<file path="src/rtl/line_seq_pkg.sv">
// Shared types and default widths for the line sequencer slice.
package line_seq_pkg;

    typedef enum logic [1:0] {
        IDLE,
        ISSUE,
        WAIT,
        HOLD
    } state_t;

    typedef enum logic {
        DRAW,
        ERASE
    } phase_t;

    localparam int COORD_W_DEF = 11;
    localparam int HOLD_W_DEF  = 24;

endpackage

</file>
<file path="src/rtl/line_sequencer_hold_timer.sv">
// hold_timer: loads a cycle count and counts down to zero; o_expired is
// high whenever the count is zero. A load of 0 behaves like a load of 1.
module hold_timer
    import line_seq_pkg::*;
#(
    parameter int HOLD_W = HOLD_W_DEF
) (
    input  logic              clk,
    input  logic              reset,
    input  logic              i_load,
    input  logic [HOLD_W-1:0] i_cycles,
    output logic              o_expired
);

    logic [HOLD_W-1:0] r_count;

    // Count register: load cycles-1 on entry, then decrement to zero.
    always_ff @(posedge clk) begin
        if (reset) begin
            r_count <= '0;
        end else if (i_load) begin
            r_count <= (i_cycles == '0) ? '0 : i_cycles - 1'b1;
        end else if (r_count != '0) begin
            r_count <= r_count - 1'b1;
        end
    end

    assign o_expired = (r_count == '0);

endmodule

</file>
<file path="src/rtl/line_sequencer.sv">
// line_sequencer: walks a programmable segment table and feeds line_drawer
// with a start/done handshake, animating draw / hold / erase.
// Build option: define LINE_SEQ_ERASE_EN to enable the erase phase; when it
// is undefined lines are only drawn and ld_color is tied high.
module line_sequencer
    import line_seq_pkg::*;
#(
    parameter  int NUM_SEGS = 8,
    parameter  int COORD_W  = COORD_W_DEF,
    parameter  int HOLD_W   = HOLD_W_DEF,
    parameter  int PASS_W   = 8,
    localparam int IDX_W    = $clog2(NUM_SEGS)
) (
    input  logic               clk,
    input  logic               reset,
    input  logic               enable,
    input  logic               mode,
    input  logic [HOLD_W-1:0]  hold_cycles,
    input  logic               tbl_we,
    input  logic [IDX_W-1:0]   tbl_addr,
    input  logic [COORD_W-1:0] tbl_x0,
    input  logic [COORD_W-1:0] tbl_y0,
    input  logic [COORD_W-1:0] tbl_x1,
    input  logic [COORD_W-1:0] tbl_y1,
    output logic               ld_start,
    output logic [COORD_W-1:0] ld_x0,
    output logic [COORD_W-1:0] ld_y0,
    output logic [COORD_W-1:0] ld_x1,
    output logic [COORD_W-1:0] ld_y1,
    output logic               ld_color,
    input  logic               ld_done,
    output logic [IDX_W-1:0]   seg_idx,
    output logic               busy,
    output logic [PASS_W-1:0]  pass_count
);

    logic [4*COORD_W-1:0] r_table [NUM_SEGS];

    state_t               r_state, w_state_nx;
    logic [IDX_W-1:0]     r_idx, w_idx_nx, w_idx_inc;
    logic                 r_mode;
    logic [PASS_W-1:0]    r_pass;
    logic [COORD_W-1:0]   r_x0, r_y0, r_x1, r_y1;
    logic                 w_last, w_wrap, w_latch_mode;
    logic                 w_hold_load, w_expired;
`ifdef LINE_SEQ_ERASE_EN
    phase_t               r_phase, w_phase_nx;
    logic                 r_color;
`endif

    assign w_last      = (r_idx == IDX_W'(NUM_SEGS - 1));
    assign w_idx_inc   = w_last ? '0 : r_idx + 1'b1;
    assign w_hold_load = (w_state_nx == HOLD) && (r_state != HOLD);

    hold_timer #(
        .HOLD_W (HOLD_W)
    ) u_hold (
        .clk       (clk),
        .reset     (reset),
        .i_load    (w_hold_load),
        .i_cycles  (hold_cycles),
        .o_expired (w_expired)
    );

    // Segment table: written at any time, never reset.
    always_ff @(posedge clk) begin
        if (tbl_we && (32'(tbl_addr) < NUM_SEGS)) begin
            r_table[tbl_addr] <= {tbl_x0, tbl_y0, tbl_x1, tbl_y1};
        end
    end

    // Next state, next index and pass-boundary decisions.
    always_comb begin
        w_state_nx   = r_state;
        w_idx_nx     = r_idx;
        w_wrap       = 1'b0;
        w_latch_mode = 1'b0;
`ifdef LINE_SEQ_ERASE_EN
        w_phase_nx   = r_phase;
`endif
        case (r_state)
            IDLE: begin
                if (enable) begin
                    w_state_nx   = ISSUE;
                    w_idx_nx     = '0;
                    w_latch_mode = 1'b1;
`ifdef LINE_SEQ_ERASE_EN
                    w_phase_nx   = DRAW;
`endif
                end
            end
            ISSUE: begin
                w_state_nx = WAIT;
            end
            WAIT: begin
                if (ld_done) begin
`ifdef LINE_SEQ_ERASE_EN
                    if (r_phase == DRAW) begin
                        if (!r_mode || w_last) begin
                            w_state_nx = HOLD;
                        end else begin
                            w_state_nx = ISSUE;
                            w_idx_nx   = w_idx_inc;
                        end
                    end else begin
                        // An erase finished: mid-sweep keeps erasing, otherwise
                        // this is a safe point to start over or stop.
                        w_state_nx = ISSUE;
                        w_idx_nx   = w_idx_inc;
                        w_phase_nx = (r_mode && !w_last) ? ERASE : DRAW;
                        if (w_last) begin
                            w_wrap       = 1'b1;
                            w_latch_mode = 1'b1;
                        end
                        if ((!r_mode || w_last) && !enable) begin
                            w_state_nx = IDLE;
                            w_idx_nx   = '0;
                        end
                    end
`else
                    if (!r_mode || w_last) begin
                        w_state_nx = HOLD;
                    end else begin
                        w_state_nx = ISSUE;
                        w_idx_nx   = w_idx_inc;
                    end
`endif
                end
            end
            HOLD: begin
                if (w_expired) begin
`ifdef LINE_SEQ_ERASE_EN
                    w_state_nx = ISSUE;
                    w_phase_nx = ERASE;
                    if (r_mode) begin
                        w_idx_nx = '0;
                    end
`else
                    w_state_nx = ISSUE;
                    w_idx_nx   = w_idx_inc;
                    if (w_last) begin
                        w_wrap       = 1'b1;
                        w_latch_mode = 1'b1;
                    end
                    if (!enable) begin
                        w_state_nx = IDLE;
                        w_idx_nx   = '0;
                    end
`endif
                end
            end
            default: begin
                w_state_nx = IDLE;
            end
        endcase
    end

    // State, counters and the segment latch taken on entry to ISSUE.
    always_ff @(posedge clk) begin
        if (reset) begin
            r_state <= IDLE;
            r_idx   <= '0;
            r_mode  <= 1'b0;
            r_pass  <= '0;
            r_x0    <= '0;
            r_y0    <= '0;
            r_x1    <= '0;
            r_y1    <= '0;
`ifdef LINE_SEQ_ERASE_EN
            r_phase <= DRAW;
            r_color <= 1'b0;
`endif
        end else begin
            r_state <= w_state_nx;
            r_idx   <= w_idx_nx;
            if (w_latch_mode) begin
                r_mode <= mode;
            end
            if (w_wrap) begin
                r_pass <= r_pass + 1'b1;
            end
            if (w_state_nx == ISSUE) begin
                {r_x0, r_y0, r_x1, r_y1} <= r_table[w_idx_nx];
            end
`ifdef LINE_SEQ_ERASE_EN
            r_phase <= w_phase_nx;
            if (w_state_nx == ISSUE) begin
                r_color <= (w_phase_nx == DRAW);
            end
`endif
        end
    end

    assign ld_start   = (r_state == ISSUE);
    assign ld_x0      = r_x0;
    assign ld_y0      = r_y0;
    assign ld_x1      = r_x1;
    assign ld_y1      = r_y1;
`ifdef LINE_SEQ_ERASE_EN
    assign ld_color   = r_color;
`else
    assign ld_color   = 1'b1;
`endif
    assign seg_idx    = r_idx;
    assign busy       = (r_state != IDLE);
    assign pass_count = r_pass;

endmodule

</file>
<file path="config.mk">
export PLATFORM = asap7
export DESIGN_NAME = line_sequencer
export DESIGN_NICKNAME = d
export VERILOG_FILES = /design/src/rtl/line_seq_pkg.sv /design/src/rtl/line_sequencer_hold_timer.sv /design/src/rtl/line_sequencer.sv
export SDC_FILE = /design/constraint.sdc
export NUM_CORES = 1
export LEC_CHECK = 0
export ABC_AREA = 1
export BUFFER_PORTS_ARGS = -buffer_cell BUFx4_ASAP7_75t_R
export CORE_UTILIZATION = 45
export CORNER = TC
export CTS_CLUSTER_DIAMETER = 15
export DETAILED_ROUTE_END_ITERATION = 12
export GPL_TIMING_DRIVEN = 0
export SLEW_MARGIN = 20
export SYNTH_ARGS = -nofsm -noshare
export SYNTH_HDL_FRONTEND = slang
export SYNTH_SLANG_ARGS = --single-unit
export TNS_END_PERCENT = 100
</file>
<file path="constraint.sdc">
# times in ps, capacitances in fF
create_clock -name clk -period 500 [get_ports clk]
set_input_delay 50 -clock clk [delete_from_list [all_inputs] [get_ports clk]]
set_output_delay 50 -clock clk [all_outputs]
set_load 10 [all_outputs]
</file>
<file path="asap7_excerpts/config.mk">
# Excerpt of asap7/config.mk
# The design's config.mk overrides what is set with ?=.
export DONT_USE_CELLS          = *x1p*_ASAP7* *xp*_ASAP7*
export DONT_USE_CELLS          += SDF* ICG*
export MIN_ROUTING_LAYER       ?= M2
export MIN_CLK_ROUTING_LAYER   ?= M4
export MAX_ROUTING_LAYER       ?= M7
</file>
<file path="asap7_excerpts/tech.lef">
# Excerpt of asap7/lef/asap7_tech_1x_201209.lef
LAYER M1
  TYPE ROUTING ;
  DIRECTION VERTICAL ;
  PITCH 0.036 ;
  WIDTH 0.018 ;
END M1
LAYER M2
  TYPE ROUTING ;
  DIRECTION HORIZONTAL ;
  WIDTH 0.018 ;
  PITCH 0.045 0.036 ;
END M2
LAYER M3
  TYPE ROUTING ;
  DIRECTION VERTICAL ;
  PITCH 0.036 ;
  WIDTH 0.018 ;
END M3
LAYER M4
  TYPE ROUTING ;
  DIRECTION HORIZONTAL ;
  PITCH 0.048 ;
  WIDTH 0.024 ;
END M4
LAYER M5
  TYPE ROUTING ;
  DIRECTION VERTICAL ;
  PITCH 0.048 ;
  WIDTH 0.024 ;
END M5
LAYER M6
  TYPE ROUTING ;
  DIRECTION HORIZONTAL ;
  PITCH 0.064 ;
  WIDTH 0.032 ;
END M6
LAYER M7
  TYPE ROUTING ;
  DIRECTION VERTICAL ;
  PITCH 0.064 ;
  WIDTH 0.032 ;
  TYPE ROUTING ;
  DIRECTION VERTICAL ;
END M7
# Excerpt of asap7/lef/asap7sc7p5t_28_R_1x_220121a.lef
SITE asap7sc7p5t
  CLASS CORE ;
  SIZE 0.054 BY 0.270 ;
END asap7sc7p5t
</file>
<file path="asap7_excerpts/setRC.tcl">
# Excerpt of asap7/setRC.tcl
# kohm/um and fF/um, for estimates until the routed wires are extracted.
set_layer_rc -layer M2 -resistance 4.62311E-02 -capacitance 1.84542E-01
set_layer_rc -layer M3 -resistance 3.63251E-02 -capacitance 1.53955E-01
set_layer_rc -layer M4 -resistance 2.03083E-02 -capacitance 1.89434E-01
set_layer_rc -layer M5 -resistance 1.93005E-02 -capacitance 1.71593E-01
set_layer_rc -layer M6 -resistance 1.18619E-02 -capacitance 1.76146E-01
set_layer_rc -layer M7 -resistance 1.25311E-02 -capacitance 1.47030E-01
set_wire_rc -signal -resistance 3.23151E-02 -capacitance 1.73323E-01
set_wire_rc -clock -resistance 5.13971E-02 -capacitance 1.44549E-01
</file>
<file path="asap7_excerpts/cells.lib">
/* Parts of the Liberty data used for synthesis and timing (excerpt, values as in the source).
   Cells: for some kinds of gate, the type with the most instances after synthesis of run 1. Some
   cells of the worst setup path after layout of run 1 are included. Some of that path's arcs have
   their delay table, with only the index points near the path's slews and loads. The other tables
   are samples, cut to their first index points. All files have the units and conditions of the
   first. Other cells, attributes and tables are omitted. */
/* asap7/lib/NLDM/asap7sc7p5t_AO_RVT_TT_nldm_211120.lib.gz */
library (asap7sc7p5t_AO_RVT_TT_nldm_211120) {
  delay_model : table_lookup;
  capacitive_load_unit (1,ff);
  leakage_power_unit : "1pW";
  time_unit : "1ps";
  voltage_unit : "1V";
  input_threshold_pct_fall : 50;
  input_threshold_pct_rise : 50;
  nom_temperature : 25;
  nom_voltage : 0.7;
  output_threshold_pct_fall : 50;
  output_threshold_pct_rise : 50;
  slew_lower_threshold_pct_fall : 10;
  slew_lower_threshold_pct_rise : 10;
  slew_upper_threshold_pct_fall : 90;
  slew_upper_threshold_pct_rise : 90;
  operating_conditions (PVT_0P7V_25C) {
    process : 1;
    temperature : 25;
    voltage : 0.7;
  }
  lu_table_template (delay_template_7x7_x1) {
    variable_1 : input_net_transition;
    variable_2 : total_output_net_capacitance;
  }
  power_lut_template (power_template_7x7_x1) {
    variable_1 : input_transition_time;
    variable_2 : total_output_net_capacitance;
  }
  cell (AOI21x1_ASAP7_75t_R) {
    area : 0.11664;
    leakage_power () {
      value : 126.959;
    }
    pin (Y) {
      direction : output;
      function : "(!A1 * !B) + (!A2 * !B)";
      timing () {
        related_pin : "A1";
        timing_sense : negative_unate;
        timing_type : combinational;
        cell_rise (delay_template_7x7_x1) {
          index_1 ("20, 40, 80");
          index_2 ("0.36, 0.72");
          values ( \
            "11.3523, 13.1862", \
            "14.0244, 16.2676", \
            "17.652, 20.5983" \
          );
        }
      }
      internal_power () {
        related_pin : "B";
        when : "(!A1 * !A2)";
        rise_power (power_template_7x7_x1) {
          index_1 ("5, 10, 20");
          index_2 ("0.36, 0.72");
          values ( \
            "0.253657, 0.257604", \
            "0.247912, 0.252821", \
            "0.24765, 0.247589" \
          );
        }
      }
    }
    pin (A1) {
      direction : input;
      capacitance : 1.11252;
    }
    pin (A2) {
      direction : input;
      capacitance : 0.963289;
    }
    pin (B) {
      direction : input;
      capacitance : 1.13437;
    }
  }
}
/* asap7/lib/NLDM/asap7sc7p5t_INVBUF_RVT_TT_nldm_220122.lib.gz */
library (asap7sc7p5t_INVBUF_RVT_TT_nldm_211120) {
  lu_table_template (delay_template_7x7_x1) {
    variable_1 : input_net_transition;
    variable_2 : total_output_net_capacitance;
  }
  cell (BUFx2_ASAP7_75t_R) {
    area : 0.0729;
    pin (Y) {
      direction : output;
      function : "A";
      timing () {
        related_pin : "A";
        timing_sense : positive_unate;
        timing_type : combinational;
        cell_fall (delay_template_7x7_x1) {
          index_1 ("80, 160");
          index_2 ("11.52, 23.04, 46.08");
          values ( \
            "57.9234, 76.8625, 114.324", \
            "71.2342, 90.1515, 127.804" \
          );
        }
      }
    }
    pin (A) {
      direction : input;
      capacitance : 0.534279;
    }
  }
}
/* asap7/lib/NLDM/asap7sc7p5t_SEQ_RVT_TT_nldm_220123.lib */
library (asap7sc7p5t_SEQ_RVT_TT_nldm_220123) {
  power_lut_template (passive_power_template_7x1) {
    variable_1 : input_transition_time;
  }
  cell (DFFHQNx1_ASAP7_75t_R) {
    area : 0.2916;
    leakage_power () {
      value : 229.737;
    }
    pin (QN) {
      direction : output;
      function : "IQN";
    }
    pin (CLK) {
      direction : input;
      capacitance : 0.474736;
      internal_power () {
        when : "(!D * !QN)";
        fall_power (passive_power_template_7x1) {
          index_1 ("5, 10");
          values ( \
            "0.573837, 0.570405" \
          );
        }
      }
    }
    pin (D) {
      direction : input;
      capacitance : 0.558822;
    }
    ff (IQN,IQNN) {
      clocked_on : "CLK";
      next_state : "!D";
    }
  }
}
/* asap7/lib/NLDM/asap7sc7p5t_SIMPLE_RVT_TT_nldm_211120.lib.gz */
library (asap7sc7p5t_SIMPLE_RVT_TT_nldm_211120) {
  lu_table_template (delay_template_7x7_x1) {
    variable_1 : input_net_transition;
    variable_2 : total_output_net_capacitance;
  }
  cell (NAND2x1_ASAP7_75t_R) {
    area : 0.08748;
    pin (Y) {
      direction : output;
      function : "(!A) + (!B)";
      timing () {
        related_pin : "B";
        timing_sense : negative_unate;
        timing_type : combinational;
        cell_fall (delay_template_7x7_x1) {
          index_1 ("10, 20, 40");
          index_2 ("1.44, 2.88");
          values ( \
            "10.2745, 14.4145", \
            "13.1088, 17.7457", \
            "16.8992, 23.1671" \
          );
        }
      }
    }
    pin (A) {
      direction : input;
      capacitance : 0.990183;
    }
    pin (B) {
      direction : input;
      capacitance : 0.990331;
    }
  }
  cell (NOR2x1_ASAP7_75t_R) {
    area : 0.08748;
    leakage_power () {
      value : 82.0628;
    }
    pin (Y) {
      direction : output;
      function : "(!A * !B)";
    }
    pin (A) {
      direction : input;
      capacitance : 1.00136;
    }
    pin (B) {
      direction : input;
      capacitance : 1.01718;
    }
  }
  cell (NOR2x2_ASAP7_75t_R) {
    area : 0.1458;
    pin (Y) {
      direction : output;
      function : "(!A * !B)";
      timing () {
        related_pin : "A";
        timing_sense : negative_unate;
        timing_type : combinational;
        cell_fall (delay_template_7x7_x1) {
          index_1 ("10, 20, 40");
          index_2 ("5.76, 11.52");
          values ( \
            "17.7242, 27.2258", \
            "21.2654, 30.7164", \
            "27.9938, 37.7915" \
          );
        }
      }
    }
    pin (A) {
      direction : input;
      capacitance : 1.93079;
    }
    pin (B) {
      direction : input;
      capacitance : 2.05083;
    }
  }
}
</file>
Cells and area after synthesis of run 1, for the excerpt's cell types
{"lib_cell": "DFFHQNx1", "n": 434, "total_area_um2": 126.554}
{"lib_cell": "NOR2x1", "n": 398, "total_area_um2": 34.817}
{"lib_cell": "AOI21x1", "n": 382, "total_area_um2": 44.556}
{"lib_cell": "NAND2x1", "n": 215, "total_area_um2": 18.808}
{"lib_cell": "BUFx2", "n": 137, "total_area_um2": 9.987}
{"lib_cell": "NOR2x2", "n": 1, "total_area_um2": 0.146}
{"lib_cell": "types not in the excerpt (23)", "n": 1048, "total_area_um2": 84.870}
{"lib_cell": "all cells", "n": 2615, "total_area_um2": 319.739}

Slew, load and delay along the final worst setup path of run 1
With extracted wires. A load is pins plus wire; the timer also models wire resistance, so a delay can differ from the table's value at that load.
{"block": "layout_path_start", "kind": "reg2reg", "launch_clk_at_ps": 101.2}
{"lib_cell": "DFFHQNx1", "pins": "CLK -> QN", "edges": "rise -> fall", "input_wire_delay_ps": 0.0, "input_slew_ps": 18.6, "load_cap_fF": 4.67, "cell_delay_ps": 71.0, "out_arrival_ps": 172.2}
{"lib_cell": "NAND2x2", "pins": "A -> Y", "edges": "fall -> rise", "input_wire_delay_ps": 0.4, "input_slew_ps": 48.9, "load_cap_fF": 2.74, "cell_delay_ps": 26.9, "out_arrival_ps": 199.5}
{"lib_cell": "NOR2x2", "pins": "A -> Y", "edges": "rise -> fall", "input_wire_delay_ps": 0.3, "input_slew_ps": 27.5, "load_cap_fF": 5.77, "cell_delay_ps": 23.7, "out_arrival_ps": 223.5}
{"lib_cell": "NAND2x2", "pins": "A -> Y", "edges": "fall -> rise", "input_wire_delay_ps": 0.4, "input_slew_ps": 28.2, "load_cap_fF": 3.55, "cell_delay_ps": 22.8, "out_arrival_ps": 246.6}
{"lib_cell": "NOR2x1", "pins": "A -> Y", "edges": "rise -> fall", "input_wire_delay_ps": 0.2, "input_slew_ps": 25.7, "load_cap_fF": 3.60, "cell_delay_ps": 25.2, "out_arrival_ps": 272.0}
{"lib_cell": "NAND2x2", "pins": "B -> Y", "edges": "fall -> rise", "input_wire_delay_ps": 1.0, "input_slew_ps": 33.0, "load_cap_fF": 5.76, "cell_delay_ps": 27.1, "out_arrival_ps": 300.2}
{"lib_cell": "AO21x1", "pins": "A1 -> Y", "edges": "rise -> rise", "input_wire_delay_ps": 0.8, "input_slew_ps": 34.8, "load_cap_fF": 1.10, "cell_delay_ps": 24.1, "out_arrival_ps": 325.0}
{"lib_cell": "NOR2x1", "pins": "B -> Y", "edges": "rise -> fall", "input_wire_delay_ps": 0.1, "input_slew_ps": 15.2, "load_cap_fF": 1.01, "cell_delay_ps": 11.5, "out_arrival_ps": 336.6}
{"lib_cell": "OAI21x1", "pins": "A2 -> Y", "edges": "fall -> rise", "input_wire_delay_ps": 0.1, "input_slew_ps": 14.1, "load_cap_fF": 0.70, "cell_delay_ps": 12.6, "out_arrival_ps": 349.3}
{"lib_cell": "BUFx3", "pins": "A -> Y", "edges": "rise -> rise", "input_wire_delay_ps": 0.0, "input_slew_ps": 14.8, "load_cap_fF": 15.83, "cell_delay_ps": 35.5, "out_arrival_ps": 384.8}
{"lib_cell": "INVx1", "pins": "A -> Y", "edges": "rise -> fall", "input_wire_delay_ps": 7.2, "input_slew_ps": 58.7, "load_cap_fF": 9.93, "cell_delay_ps": 54.0, "out_arrival_ps": 446.0}
{"lib_cell": "BUFx2", "pins": "A -> Y", "edges": "fall -> fall", "input_wire_delay_ps": 1.4, "input_slew_ps": 80.6, "load_cap_fF": 14.09, "cell_delay_ps": 61.0, "out_arrival_ps": 508.4}
{"lib_cell": "AOI21x1", "pins": "B -> Y", "edges": "fall -> rise", "input_wire_delay_ps": 3.0, "input_slew_ps": 57.2, "load_cap_fF": 1.38, "cell_delay_ps": 25.9, "out_arrival_ps": 537.2}
{"lib_cell": "NAND2x1", "pins": "B -> Y", "edges": "rise -> fall", "input_wire_delay_ps": 0.2, "input_slew_ps": 29.6, "load_cap_fF": 2.31, "cell_delay_ps": 18.0, "out_arrival_ps": 555.4}
{"lib_cell": "AOI21x1", "pins": "A1 -> Y", "edges": "fall -> rise", "input_wire_delay_ps": 0.5, "input_slew_ps": 22.6, "load_cap_fF": 0.62, "cell_delay_ps": 13.0, "out_arrival_ps": 568.9}
{"block": "layout_path_end", "t_arrival_ps": 569.0, "required_ps": 584.3, "setup_slack_ps": 15.4}

==> results of run 1 <==
[tightest hold or removal path, delay by kind of cell]
kind	cells	cell delay [ps]
buffers and inverters	2	43
AOI/OAI and AO/OA	1	24
[final cells by class]
type / count / share of cell area
Clock inverter: 8 / 0.00366
Buffer: 177 / 0.0384
Sequential cell: 434 / 0.353
Tap cell: 246 / 0.0200
Timing Repair Buffer: 231 / 0.0577
Clock buffer: 38 / 0.0274
Tie cell: 1 / 0.000122
Multi-Input combinational cell: 1694 / 0.462
Inverter: 309 / 0.0377
[stage by stage]
| stage | setup TNS [ps] | hold slack (ps) | setup slack, ps | util |
|---|---|---|---|---|
| 6_report | 0 | 3.64 | 15.4 | 0.509 |
| 5_1_grt | 0 | 0.138 | 2.84 | 0.509 |
| 4_1_cts | 0 | 0.00638 | 2.14 | 0.509 |
| 3_5_place_dp | -61.0 | 66.2 | -6.63 | 0.483 |
| 3_3_place_gp | -24.8 | 66.8 | -6.35 | 0.483 |
| 2_1_floorplan | 0 | 58.2 | 84.9 | - |
[worst paths after layout]
check	startpoint	to	cells after the start
setup / recovery	u_hold.r_count[0]$_SDFFE_PP0P_	ld_y0[2]$_SDFFE_PP0P_	14
hold / removal	tbl_y0[7]	r_table[2][29]$_DFFE_PP_	3
setup reg to reg	u_hold.r_count[0]$_SDFFE_PP0P_	ld_y0[2]$_SDFFE_PP0P_	14
hold reg to reg	ld_x1[8]$_SDFFE_PP0P_	ld_x1[8]$_SDFFE_PP0P_	2
[cells in the final DEF, fill, tap and decap left out]
master      instances
XOR2x2              8
NAND3x1            24
BUFx24              1
AO221x1             1
NOR2x2              1
OAI21x1            66
OR3x1              15
AOI21x1           382
XNOR2x2            12
NOR2x1            398
BUFx2             236
BUFx4             135
BUFx10              4
BUFx3              34
INVx1             308
INVx2               1
OA21x2             51
DFFHQNx1          434
CKINVDCx14          1
OR4x1               7
BUFx8               3
AND4x1              1
AO21x1            380
BUFx16f            23
BUFx6f              1
TIEHIx1             1
INVx5               3
BUFx4f              9
NOR3x1              2
NAND2x2             5
AND3x1             14
NAND2x1           214
OR2x2              91
CKINVDCx11          1
AND2x2             21
AOI22x1             1
INVx3               3
[power by group through the flow]
stage,clock network (mW),logic (mW),registers [mW]
2_1_floorplan,0,1.03,1.58
3_3_place_gp,0,1.21,1.60
3_5_place_dp,0,1.22,1.60
4_1_cts,0.814,1.24,1.57
5_1_grt,0.843,1.29,1.58
6_report,0.808,1.23,1.56
[state kept, by name, indices dropped and copies added (netlist names), 3 cells and up]
name and flops:
ld_y0 11, r_table 352, ld_x0 11, seg_idx 3
ld_x1 11, pass_count 8, u_hold.r_count 24, ld_y1 11
[cells by family after synthesis]
logic type | Yosys count
XOR/XNOR | 20
buffers and inverters | 486
AO/OA/AOI/OAI | 881
other | 1
flip-flops | 434
AND/OR/NAND/NOR | 793
[metal layers]
layer,GRT usage,share of wire,vias up
M3,0.230,0.48,950
M5,0.0135,0.020,0
M2,0.281,0.43,12314
M6,0,0,0
M4,0.0166,0.069,141
M7,0,0,-
M1,-,-,8846
[repair_timing]
action	in CTS	in global routing
endpoints found under the setup margin	38	15
setup buffers	1	0
resized for setup	0	3
endpoints found under the hold margin	225	4
hold buffers	95	3
pin swaps	1	0
==> impl_results.md, run 1 <==
- Status: completed
- # IOs: about 140
- Multi-input logic area: about 170 um^2
- Switching Fraction: 0.347
- Worst hold path class: in2reg
- Skew-Pair Late Insertion Delay: 102 ps
- Clock Sinks: between 400 and 500
- Via-to-Cell Ratio: 7.09
- Worst path cell trace: NAND2x2 -> NOR2x2 -> NAND2x2 -> NOR2x1 -> NAND2x2 -> AO21x1 -> NOR2x1 -> OAI21x1 -> BUFx3 -> INVx1 -> BUFx2 -> AOI21x1 -> NAND2x1 -> AOI21x1
- Peak supply drop: ~5000 uV
- Routed vias: 22251
- P_sw: 1.25 mW
- Top cells by count, synth: 434 x DFFHQNx1, 398 x NOR2x1, 382 x AOI21x1
- Syn Inst Count: ~2600
- Die W: between 20 and 30 um
- Post-synth top flop: DFFHQNx1
- Fmax: approximately 2100 MHz
- Slack of the worst reg-to-reg path: 15 ps
- Core box area: a little over 700 um^2
- Total power: roughly 3.6 mW
- Synth-to-Final Area Change: 12.2%
- DR pass1 iterations: 4
- Placed cell areas: roughly 340 um^2
- Clock slew at reported path FFs: around 19 ps
- Largest family of logic cells by synthesized area: compound AO/OA/AOI/OAI gates
- Fin Clk Skew: approximately 12 ps
- Synth top area cells: DFFHQNx1 40%, AOI21x1 14%, NOR2x1 11%
- Detailed-placement wirelength estimate: between 5000 and 6000 um
- CP max FO: 10
- Starting Density: 0.454
- Slew margin rel.: 0.655
- Top-count cell post-synth: DFFHQNx1
- Fillers: approximately 3800
- Fraction of the mapped netlist area in adder cells: 0
- Die height: 28.7 um
- Post-synthesis simple-gate area fraction: 0.224
- Seq. cell area: ~130 um^2
- Fin crit period: about 480 ps
- Yosys reg bits: between 400 and 500
- Pint: ~2.4 mW
- Worst-Margin Slew: roughly 110 ps
- Worst setup EP type: flip-flop
- Netlist cell types: 29
- Die Footprint: 821 um^2
- Drt total wl: ~7700 um
- Antenna diodes: 0
- Synth Cell Area: ~320 um^2
- Drt initial violations: between 300 and 400
- Grt ovf: 0
- H-tree depth: 1
- Crit-path leading delay family: simple AND/OR/NAND/NOR gates
- Slowest CP cell: DFFHQNx1
- Dpl cells: 2993
- Clk pwr share: 0.224
- TritonCTS Buffers: 26
- Wire per inst: 2.46 um
- Comb pwr share: 0.342
- Crit path buffers/inverters: 3
- Max clock buf depth: 3
- Post-synth ARST share: 0
- Most Frequent Cell on Critical Path: NAND2x2
- CTS tree: done
- Root buffer cell: BUFx8
- Final Non-Filler Cells: 3138
- Sequential power share: 0.434
- M2 WL: approximately 3300 um
- Sequential area share after synthesis: 0.396
- Slew Viols, Final: 0
- Number of global-route vias before repair: roughly 21000
- Share of layout cells above drive strength 1: 0.223
- RSZ-0062 raised after global routing: no
- Wire length of the first global-routing pass: about 12000 um
- Gr usage total: 0.112
- # DRC: 0
- Dominant cell type by area after synthesis: DFFHQNx1
- CP Class: reg2reg
- Row cnt: 98
- Final hold vios: 0
- Share of the synthesized area in the top cell type: 0.396
- Total number of yosys warnings: 1
- Total nets after synthesis: 2692
- CP Launch Type: flip-flop
- Pleak: between 300 and 400 nW
- Compound-gate portion of the synthesized area: 0.285
- CP Data Arrival Time: 569 ps
- Wire length on M4: around 540 um
- Slowest Stage Delay on Critical Path: a little over 70 ps
- Final setup viols: 0
- Req. time, crit path: around 580 ps
- XOR/XNOR share of the synthesized area: 0.0100
- M3 WL post-DR: approximately 3700 um
- Largest net degree at the start of global routing: 24
- Nets: about 3000
- Final instance area: around 360 um^2
- Syn Area/Cell: 0.122 um^2
- Crit share post-route: 0.969
- DRT antenna net count: 0
- Gpl congestion: between 0.5 and 0.6
- P per Cell Area: 10000 mW/mm^2
- Port bufs: 132
- Max Cap Violations: 0
No activity file was read; power rests on OpenSTA's default activity.
==> run 2, diff against run 1 <==
Clock period 500 ps to 579 ps, I/O delays scaled along.
==> impl_results.md, run 2 (synthesis results as in run 1) <==
- Starting Density: 0.454 (unchanged)
- Drt initial violations: 262 (was 330)
- Req. time, crit path: 661 ps (was 584 ps)
- Wire length on M4: 498 um (was 535 um)
- Antenna diodes: 0 (unchanged)
- CP Class: reg2reg (unchanged)
- Die height: 28.7 um (unchanged)
- Die W: 28.7 um (unchanged)
- M3 WL post-DR: 3640 um (was 3730 um)
- Fin Clk Skew: 12.6 ps (was 12.1 ps)
- Largest net degree at the start of global routing: 24 (unchanged)
- Setup TNS Final: 0 ps (unchanged)
- Die Footprint: 821 um^2 (unchanged)
- Largest registers: r_table: 352 flops, u_hold.r_count: 24 flops (unchanged)
- Gpl congestion: 0.569 (unchanged)
- Grt ovf: 0 (unchanged)
- Gr usage total: 0.109 (was 0.112)
- Final hold vios: 0 (unchanged)
- # IOs: 135 (unchanged)
- DR pass1 iterations: 3 (was 4)
- Worst setup EP type: flip-flop (unchanged)
- Max clock buf depth: 3 (unchanged)
- Peak supply drop: 4270 uV (was 4960 uV)
- TritonCTS Buffers: 26 (unchanged)
- Hold Slack: 6.43 ps (was 3.64 ps)
- Most frequent cells in the layout: 434 x DFFHQNx1, 398 x NOR2x1, 382 x AOI21x1 (unchanged)
- Clock Sinks: 434 (unchanged)
- Nets: 2898 (was 2951)
- Slew Viols, Final: 0 (unchanged)
- H-tree depth: 1 (unchanged)
- Clock slew at reported path FFs: 18 ps (was 19 ps)
- Most common cell after layout, fill and taps aside: DFFHQNx1 (unchanged)
- Final setup viols: 0 (unchanged)
- Via-to-Cell Ratio: 7.08 (was 7.09)
- Pleak: 308 nW (was 312 nW)
- Status: completed (unchanged)
- Fin crit period: 508 ps (was 485 ps)
- # DRC: 0 (unchanged)
- CTS tree: done (unchanged)
- CP max FO: 10 (unchanged)
- RSZ-0062 raised after global routing: no (unchanged)
- Worst hold path class: in2reg (unchanged)
- Number of flip-flops under the largest register name: 352 (unchanged)
- Pre-CTS setup slack: 72.4 ps (was -6.63 ps)
- DRT antenna net count: 0 (unchanged)
- Port bufs: 132 (unchanged)
- Skew-Pair Late Insertion Delay: 102 ps (about the same)
- Row cnt: 98 (unchanged)
- Root buffer cell: BUFx8 (unchanged)
- CP Data Arrival Time: 590 ps (was 569 ps)
- Detailed-placement wirelength estimate: 5590 um (unchanged)
- Fillers: 3751 (was 3773)
- Worst-Margin Slew: 165 ps (was 110 ps)
- Drt total wl: 7510 um (was 7720 um)
- Core box area: 704 um^2 (unchanged)
- M2 WL: 3230 um (was 3300 um)
- Wire length of the first global-routing pass: 11400 um (was 11700 um)
- Final instance area: 355 um^2 (was 359 um^2)
- Routed vias: 21854 (was 22251)
- Slew margin rel.: 0.484 (was 0.655)
- Biggest register: r_table (unchanged)
- P per Cell Area: 8750 mW/mm^2 (was 10000 mW/mm^2)
- Setup WS post-layout: 70.8 ps (was 15.4 ps)
- Share of layout cells above drive strength 1: 0.208 (was 0.223)
- Post-CTS Resized: 0 (unchanged)
- Synth-to-Final Area Change: 11.0% (was 12.2%)
- Crit share post-route: 0.878 (was 0.969)
- CP Launch Type: flip-flop (unchanged)
- Max Cap Violations: 0 (unchanged)
- Fmax: 1970 MHz (was 2060 MHz)
- Wire per inst: 2.43 um (was 2.46 um)
- Placed cell areas: 340 um^2 (unchanged)
- Number of global-route vias before repair: 20523 (was 20777)
==> run 2: cell types whose count changed in the layout (fill, tap and decap cells not counted) <==
cell / change
NAND2x1: +1
BUFx3: -3
NAND2x2: -1
BUFx2: -50
==> run 2: where the power goes <==
part | switching (mW) | internal [mW] | total, mW
registers | 0.130 | 1.22 | 1.35
logic | 0.613 | 0.443 | 1.06
clock network | 0.333 | 0.364 | 0.697
==> run 2: what timing repair did <==
action,4_1_cts,5_1_grt
hold buffers,46,0
setup buffers,0,0
hold endpoints to repair,222,0
==> run 2: metrics by stage <==
step | std cells | util | power [mW]
after floorplan | 2615 | - | 2.25
after global placement | 2993 | 0.483 | 2.42
after detailed placement | 2993 | 0.483 | 2.43
after CTS | 3085 | 0.504 | 3.12
after global routing | 3085 | 0.504 | 3.20
final | 3085 | 0.504 | 3.10
==> run 2: worst paths after layout <==
kind	end	depth (start not counted)	slack, ps	start
setup / recovery	ld_x0[4]$_SDFFE_PP0P_	14	71	u_hold.r_count[0]$_SDFFE_PP0P_
hold / removal	r_table[2][41]$_DFFE_PP_	3	6	tbl_x0[8]
setup reg to reg	ld_x0[4]$_SDFFE_PP0P_	14	71	u_hold.r_count[0]$_SDFFE_PP0P_
hold reg to reg	ld_y0[0]$_SDFFE_PP0P_	2	66	ld_y0[0]$_SDFFE_PP0P_
==> run 2: area by class of cell <==
| class | count | area (um^2) | share of cell area |
|---|---|---|---|
| Tie cell | 1 | 0.0437 | 0.000123 |
| Sequential cell | 434 | 127 | 0.357 |
| Clock buffer | 38 | 9.84 | 0.0277 |
| Multi-Input combinational cell | 1694 | 166 | 0.467 |
| Buffer | 177 | 13.7 | 0.0387 |
| Tap cell | 246 | 7.17 | 0.0202 |
| Inverter | 309 | 13.5 | 0.0381 |
| Timing Repair Buffer | 178 | 16.8 | 0.0474 |
| Clock inverter | 8 | 1.31 | 0.00370 |
==> run 2: layer usage <==
metal / global-route usage / vias up
M6: 0 / 0
M2: 0.272 / 12088
M3: 0.225 / 893
M5: 0.0134 / 4
M7: 0 / -
M4: 0.0171 / 129
M1: - / 8740
==> run 2: worst max-delay path, stage by stage (launching register included) <==
cell and delay (ps):
DFFHQNx1 71, NAND2x2 27, NOR2x2 24, NAND2x2 23, NOR2x1 25, NAND2x2 27
NOR2x1 16, OAI21x1 76, NAND2x2 32, INVx2 47, BUFx3 46, NAND2x1 16
AOI21x1 16, AOI21x1 16, AOI21x1 15
